<file path="config.mk">
export PLATFORM = ihp-sg13g2
export DESIGN_NAME = uart_rx
export DESIGN_NICKNAME = d
export VERILOG_FILES = /design/src/rtl/uart_rx.sv
export SDC_FILE = /design/constraint.sdc
export NUM_CORES = 1
export LEC_CHECK = 0
export ABC_CLOCK_PERIOD_IN_PS = 1350
export BUFFER_PORTS_ARGS = -buffer_cell sg13g2_buf_2
export CAP_MARGIN = 20
export CORE_MARGIN = 25
export CORE_UTILIZATION = 57
export CTS_BUF_LIST = sg13g2_buf_16
export DETAILED_ROUTE_END_ITERATION = 10
export PLACE_DENSITY = 0.91
export RECOVER_POWER = 50
export SYNTH_ARGS = -nofsm -noshare
export SYNTH_HDL_FRONTEND = slang
export SYNTH_SLANG_ARGS = --single-unit
</file>
<file path="constraint.sdc">
create_clock -name clk -period 1.35 [get_ports clk]
set_input_delay 0.27 -clock clk [delete_from_list [all_inputs] [get_ports clk]]
set_output_delay 0.27 -clock clk [all_outputs]
set_load 0.02 [all_outputs]
</file>
<file path="src/rtl/uart_rx.sv">
// UART receiver: 16x-oversampled, LSB-first 8N1 deserialiser with a 2-flop input
// synchroniser, a one-clock done pulse per good byte and a framing-error pulse.
module uart_rx #(
    parameter int DATA_WIDTH = 8,
    parameter int SB_TICKS   = 16
) (
    input  logic                  clk,
    input  logic                  reset,
    input  logic                  i_ticks,
    input  logic                  rx,
    output logic [DATA_WIDTH-1:0] o_data_byte,
    output logic                  o_rx_done,
    output logic                  o_frame_err,
    output logic                  o_busy
);

    localparam int              NW     = (DATA_WIDTH > 1) ? $clog2(DATA_WIDTH) : 1;
    localparam logic [NW-1:0]   N_LAST = NW'(DATA_WIDTH - 1);
    localparam logic [4:0]      S_LAST = 5'(SB_TICKS - 1);

    typedef enum logic [1:0] {
        IDLE,
        START,
        DATA,
        STOP
    } state_t;

    state_t                r_state;
    logic [1:0]            r_sync;
    logic [4:0]            r_s;
    logic [NW-1:0]         r_n;
    logic [DATA_WIDTH-1:0] r_b;
    logic [DATA_WIDTH-1:0] r_data;
    logic                  r_done;
    logic                  r_ferr;
    logic                  w_rx_s;

    assign w_rx_s      = r_sync[1];
    assign o_data_byte = r_data;
    assign o_rx_done   = r_done;
    assign o_frame_err = r_ferr;
    assign o_busy      = (r_state != IDLE);

    always_ff @(posedge clk or negedge reset) begin
        if (!reset) begin
            r_sync  <= '1;
            r_state <= IDLE;
            r_s     <= '0;
            r_n     <= '0;
            r_b     <= '0;
            r_data  <= '0;
            r_done  <= 1'b0;
            r_ferr  <= 1'b0;
        end else begin
            r_sync <= {r_sync[0], rx};
            r_done <= 1'b0;
            r_ferr <= 1'b0;
            case (r_state)
                IDLE: begin
                    // Start-bit detection is tick-independent so back-to-back frames lose nothing.
                    if (!w_rx_s) begin
                        r_state <= START;
                        r_s     <= '0;
                    end
                end
                START: begin
                    if (i_ticks) begin
                        if (r_s == 5'd7) begin
                            r_s <= '0;
                            if (!w_rx_s) begin
                                r_state <= DATA;
                                r_n     <= '0;
                            end else begin
                                r_state <= IDLE;
                            end
                        end else begin
                            r_s <= r_s + 5'd1;
                        end
                    end
                end
                DATA: begin
                    if (i_ticks) begin
                        if (r_s == 5'd15) begin
                            r_s <= '0;
                            r_b <= {w_rx_s, r_b[DATA_WIDTH-1:1]};
                            if (r_n == N_LAST) begin
                                r_state <= STOP;
                            end else begin
                                r_n <= r_n + 1'b1;
                            end
                        end else begin
                            r_s <= r_s + 5'd1;
                        end
                    end
                end
                STOP: begin
                    if (i_ticks) begin
                        if (r_s == S_LAST) begin
                            r_state <= IDLE;
                            if (w_rx_s) begin
                                r_data <= r_b;
                                r_done <= 1'b1;
                            end else begin
                                r_ferr <= 1'b1;
                            end
                        end else begin
                            r_s <= r_s + 5'd1;
                        end
                    end
                end
                default: r_state <= IDLE;
            endcase
        end
    end

endmodule
</file>
==> results of run 1 <==
==> cells in the mapped netlist <==
library cell	count
buf_4	3
nor4_1	3
dfrbpq_1	30
or2_1	1
or4_1	1
nand2_1	6
and2_1	1
nand4_1	1
o21ai_1	8
inv_1	7
and4_1	1
a22oi_1	1
a21o_1	3
nor3_1	3
nand2b_1	5
or3_1	2
and3_1	1
nand3_1	5
buf_2	1
or2_2	2
or3_2	3
nand3b_1	1
a21oi_1	7
nor2b_1	4
buf_8	1
nor2_1	5
mux2_1	17
nor3_2	1
nor4_2	2
buf_1	1
==> worst max-delay path: cells and delay by family (launching register included) <==
kind                   cells  cell delay [ps]
AOI/OAI and AO/OA          1               80
and+or+nand+nor            2              370
buffers and inverters      2              290
muxes                      1              130
DFF                        1              240
==> through the flow <==
| step | power, mW | hold WS [ps] | area [um2] | setup slack, ps |
|---|---|---|---|---|
| after floorplan | 1.538 | 183.6 | 2586 | 312.6 |
| after global placement | 1.587 | 190.7 | 2727 | 141.7 |
| after detailed placement | 1.616 | 195.3 | 2727 | 58.70 |
| after CTS | 2.913 | 201.8 | 3146 | 145.4 |
| after global routing | 2.993 | 207.4 | 3139 | 44.75 |
| final | 2.901 | 198.3 | 3139 | 116.9 |
==> metal layers <==
| layer | share of wire | routed length [um] |
|---|---|---|
| Metal4 | 0.012 | 56 |
| Metal2 | 0.60 | 2693 |
| Metal5 | 0 | 0 |
| Metal3 | 0.39 | 1750 |
==> registers in the layout (all words and copies together), names as in the netlist <==
signal       flops
r_s              5
r_state          2
r_n              3
o_frame_err      1
r_sync           2
o_rx_done        1
o_data_byte      8
r_b              8
==> power groups by stage <==
stage,clock network (mW),logic [mW],registers [mW]
after CTS,1.30,0.241,1.37
after global placement,0,0.221,1.37
final,1.29,0.242,1.37
after detailed placement,0,0.242,1.37
after global routing,1.35,0.270,1.38
after floorplan,0,0.186,1.35
==> cell families after synthesis <==
logic type	after synthesis
simple gates	48
flops	30
compound gates	19
mux	17
buf+inv	13
==> layout by cell type, fill, tap and decap left out, types with 2 or more instances in the layout <==
master / Yosys / routed
buf_16: 0 / 9
inv_1: 7 / 9
buf_2: 1 / 11
or3_2: 3 / 3
nand2_1: 6 / 6
nand3_1: 5 / 5
nand2b_1: 5 / 5
or3_1: 2 / 2
nor4_1: 3 / 3
or2_2: 2 / 2
nor2_1: 5 / 5
o21ai_1: 8 / 8
dfrbpq_1: 30 / 30
mux2_1: 17 / 17
a21o_1: 3 / 3
nor2b_1: 4 / 4
nor4_2: 2 / 2
a21oi_1: 7 / 7
buf_1: 1 / 13
nor3_1: 3 / 3
==> cell type report <==
class,instances,share of cell area
sequential,30,0.4682
multi-input combinational,84,0.3168
clock buffer,9,0.1301
timing repair buffer,25,0.06936
inverter,7,0.01214
clock inverter,2,0.003468
==> worst max path at each step <==
| stage | start | endpoint | cells past startpoint |
|---|---|---|---|
| finish | r_s[0]$_DFFE_PN0P_ | r_n[0]$_DFFE_PN0P_ | 6 |
| global route | r_s[0]$_DFFE_PN0P_ | r_n[0]$_DFFE_PN0P_ | 6 |
| CTS | r_s[0]$_DFFE_PN0P_ | r_n[0]$_DFFE_PN0P_ | 6 |
| detailed placement | i_ticks | r_n[0]$_DFFE_PN0P_ | 7 |
| global placement | i_ticks | o_data_byte[2]$_DFFE_PN0P_ | 6 |
| floorplan | r_s[2]$_DFFE_PN0P_ | o_data_byte[0]$_DFFE_PN0P_ | 6 |
==> run_results.csv, run 1 <==
group,metric,value,unit
setup_path,cpMostUsedCell,"buf_1",
cells_and_area,nets,161,
floorplan,die_w,117.4,um
min_path,min-delay-start,"r_sync[0]$_DFF_PN1_",
cts,cts_buffers,9,
route,num_vias,1051,
yosys,yosys-top-cells-area,"dfrbpq_1, mux2_1, o21ai_1",
floorplan,ios,15,
grt,grt_start_max_net_pins,9,
timing,hold_viol,0,
grt,grt_use_total,0.04899,
setup_path,cp_slowest_cell,"dfrbpq_1",
yosys,yosys_warnings,1,
cts,cts_resized,0,
timing,fin_crit,1233,ps
cells_and_area,num-fill-cells,180,
placed_design,dp_hpwl,3185,um
grt,grt_pass1_wl,7286,um
grt,use_metal2,0.1394,
yosys,synthSimpleGateAreaFrac,0.1937,
floorplan,fp.dieArea,13770,um2
power_and_ir_drop,ir_worst_vdd,0.003468,V
power_and_ir_drop,pwr-share-seq,0.472,
min_path,hold_depth,0,
cts,clk_pin_slew,20,ps
cts,tritoncts,"built",
yosys,ys_types,30,
floorplan,start_util,0.6030,
cts,postCtsSetupRepairBufs,0,
cells_and_area,antennaDiodeCount,0,
yosys,syn_inst,127,
setup_path,max_stage_delay,240,ps
setup_path,cp-end-kind,"flip-flop",
yosys,syn-cell-area,2586,um2
timing,fanout_violations,0,
cells_and_area,fin_util,0.7321,
setup_path,r2r-start,"r_s[0]$_DFFE_PN0P_",
cells_and_area,regArea,1470,um2
grt,antenna_found_initial,0,
setup_path,r2r_slack,120,ps
route,vias_per_cell,6.694,
power_and_ir_drop,leakagePower,97.84,nW
timing,fin_skew,3.258,ps
yosys,yosysSeqAreaShare,0.5684,
yosys,syn_area_per_cell,20.36,um2
yosys,synth_compound_area_frac,0.07157,
timing,fmax,811.0,MHz
cts,cts_root_buf,"buf_16",
timing,min_period_over_period,0.9134,
setup_path,r2r_cells,6,
cells_and_area,drive_gt1_frac,0.1847,
min_path,holdCritPathClass,"reg2reg",
yosys,synth_comb_area_leader,"simple AND/OR/NAND/NOR gates",
timing,setup_viol,0,
timing,slew_violations,0,
min_path,holdPathEnd,"r_sync[1]$_DFF_PN1_",
timing,setup_tns,0,ps
power_and_ir_drop,combPwrFrac,0.083,
route,drtIter0Drc,125,
placed_design,placedCellCount,146,
setup_path,path_cells,"nand3_1 > buf_1 > buf_1 > nor4_2 > a21oi_1 > mux2_1",
cells_and_area,multi_input_area,994.3,um2
setup_path,worstReg2RegEnd,"r_n[0]$_DFFE_PN0P_",
grt,grt_pass1_vias,1058,
power_and_ir_drop,switching_share,0.1799,
cts,cts_max_path_buffers,2,
cells_and_area,fin_cells,157,
timing,max_slew.worst_pin.slew,223.7,ps
floorplan,core,4287,um2
setup_path,critical_path_peak_fanout,6,
floorplan,die_y,117.4,um
cts,cts_sinks,30,
cts,hold_buffers,0,
route,drt-pass1-iter-count,4,
cells_and_area,synthToLayoutAreaGrowth,21.40,%
route,wl_per_cell,28.66,um
setup_path,start_kind,"flip-flop",
floorplan,rows,17,
outcome,status,"complete, no violations",
power_and_ir_drop,pwr-share-clk,0.445,
grt,metal4_usage,0,
setup_path,cp.arrival,1270,ps
cts,clock_latency,160,ps
grt,metal3_usage,0.06553,
placed_design,portBuffers,14,
floorplan,tapCellCount,0,
setup_path,required,1380,ps
yosys,syn_nets,131,
yosys,synth_mux_area_frac,0.1193,
route,ant_nets,0,
yosys,synth-xor-area-share,0,
cts,htreeDepth,3,
placed_design,place_congestion,0.4896,
power_and_ir_drop,switching_power,522.1,uW
grt,gr-max-usage-layer,"Metal2",
power_and_ir_drop,internal_power,2.379,mW
timing,rsz0062_at_grt,"false",
yosys,ys_ff_latch,30,
timing,relSlewSlack,0.9108,
yosys,synth_top_area_frac,0.5684,
yosys,yosysTopAreaCell,"dfrbpq_1",
run,maxCapViolations,0,
setup_path,critical_path_class,"reg2reg",
route,drt_wl_total,4500,um
route,drc,0,
grt,grt_overflow,0,
power_and_ir_drop,p_per_area,924.3,nW/um2
Note: power is estimated with default switching activity, not from simulation.
==> run 2: changes to the inputs <==
- CORE_UTILIZATION: 57 -> 35
- PLACE_DENSITY: 0.91 -> 0.64
- REMOVE_ABC_BUFFERS: default -> 1
==> run 2 against run 1 <==
Net effect:
- via count shrank 7.5%
- sequential power is essentially flat
- global-route usage shrank 1.7 points
- count of clock-buffer cells in the layout is the same
- combinational power is 4% lower
- cell count grew 1.3%
- die area increased by 34%
- first-iteration DRC count decreased by 78%
- flip-flop and latch count stayed put
- register-to-register slack improved by 70 ps
- critical path depth unchanged
- critical path type unchanged
- critical endpoint unchanged
==> run_results.csv, run 2 (same netlist as run 1, synthesis figures left out) <==
group,metric,value,unit
outcome,status,"complete, no violations",
grt,grt_use_total,0.03218,
grt,antenna_found_initial,0,
setup_path,start_kind,"flip-flop",
cts,cts_sinks,30,
power_and_ir_drop,ir_worst_vdd,0.005321,V
cts,tritoncts,"built",
power_and_ir_drop,leakagePower,267.9,nW
placed_design,dp_hpwl,2907,um
floorplan,rows,22,
cells_and_area,final_cell_mix,"dfrbpq_1, mux2_1, buf_1",
timing,fin_skew,2.016,ps
placed_design,portBuffers,14,
floorplan,ios,15,
power_and_ir_drop,p_per_area,919.0,nW/um2
run,maxCapViolations,0,
route,num_vias,972,
timing,fmax,857.6,MHz
cts,clk_pin_slew,20,ps
cts,htreeDepth,3,
floorplan,tapCellCount,0,
cells_and_area,nets,163,
cells_and_area,num-fill-cells,428,
floorplan,start_util,0.3639,
cells_and_area,final_common_cell,"dfrbpq_1",
cts,postCtsSetupRepairBufs,0,
cts,cts_buffers,9,
cts,cts_root_buf,"buf_16",
timing,relSlewSlack,0.9073,
route,ant_nets,0,
grt,grt_overflow,0,
route,drc,0,
route,drt_wl_total,3850,um
timing,fanout_violations,0,
route,vias_per_cell,6.113,
setup_path,cp.arrival,1210,ps
cts,hold_buffers,0,
min_path,holdCritPathClass,"reg2reg",
route,wl_per_cell,24.21,um
floorplan,die_y,136.0,um
timing,slew_violations,0,
floorplan,die_w,136.0,um
setup_path,critical_path_peak_fanout,6,
setup_path,required,1390,ps
floorplan,fp.dieArea,18480,um2
timing,fin_crit,1166,ps
setup_path,cp-end-kind,"flip-flop",
cells_and_area,synthToLayoutAreaGrowth,21.33,%
cells_and_area,drive_gt1_frac,0.1761,
timing,rsz0062_at_grt,"false",
placed_design,place_congestion,0.4681,
cts,clock_latency,160,ps
cells_and_area,antennaDiodeCount,0,
route,drt-pass1-iter-count,4,
route,drtIter0Drc,27,
timing,hold_ws,191.3,ps
floorplan,core,7105,um2
grt,grt_start_max_net_pins,9,
grt,grt_pass1_wl,6350,um
timing,hold_viol,0,
timing,min_period_over_period,0.8637,
cts,cts_max_path_buffers,2,
grt,grt_pass1_vias,1044,
timing,max_slew.worst_pin.slew,232.4,ps
timing,setup_tns,0,ps
cts,cts_resized,0,
timing,setup_viol,0,
setup_path,critical_path_class,"reg2reg",
## run 2: path summary, 6_finish.rpt
check	startpoint	endpoint	slack (ps)	depth (start not counted)
max	r_s[0]$_DFFE_PN0P_	r_n[0]$_DFFE_PN0P_	180	6
min	r_sync[0]$_DFF_PN1_	r_sync[1]$_DFF_PN1_	190	0
max reg2reg	r_s[0]$_DFFE_PN0P_	r_n[0]$_DFFE_PN0P_	180	6
min reg2reg	r_sync[0]$_DFF_PN1_	r_sync[1]$_DFF_PN1_	190	0
max in group asynchronous	reset	r_b[7]$_DFFE_PN0P_	630	2
min in group asynchronous	reset	r_s[3]$_DFFE_PN0P_	420	1
## run 2: where the power goes
group / internal [mW] / switching (mW) / total [mW]
Combinational: 0.108 / 0.125 / 0.233
Sequential: 1.30 / 0.0606 / 1.36
Clock: 0.969 / 0.318 / 1.29
## run 2: layout make-up
type,instances,area [um2],share of cell area
clock buffers,9,408.2,0.1301
multi-input cells,84,994.3,0.3169
clock inverters,2,10.89,0.003470
repair buffers,27,215.9,0.06883
inverters,7,38.10,0.01215
flip-flops and latches,30,1470,0.4685
## run 2: routing by layer
layer   global-route usage  wire length, um  vias to the layer above
Metal3             0.05656             1818                        2
Metal1                   -                -                      533
Metal4                   0                5                        0
Metal2             0.07398             2027                      437
Metal5                   0                0                        -
## run 2: critical path, cell delays in order, from the launching register on
cell	delay [ps]
dfrbpq_1	230
nand3_1	140
buf_1	150
buf_1	130
nor4_2	170
a21oi_1	110
mux2_1	120
## run 2: through the flow
stage / std cells / setup WS [ps] / instance area, um2 / util / total power, mW
final: 159 / 184.0 / 3137 / 0.4415 / 2.883
after detailed placement: 148 / 98.44 / 2725 / 0.3836 / 1.600
after global routing: 159 / 56.14 / 3137 / 0.4415 / 2.988
after global placement: 148 / 133.8 / 2725 / 0.3836 / 1.590
after floorplan: 121 / -46.45 / 2502 / - / 1.527
after CTS: 159 / 169.6 / 3144 / 0.4425 / 2.897
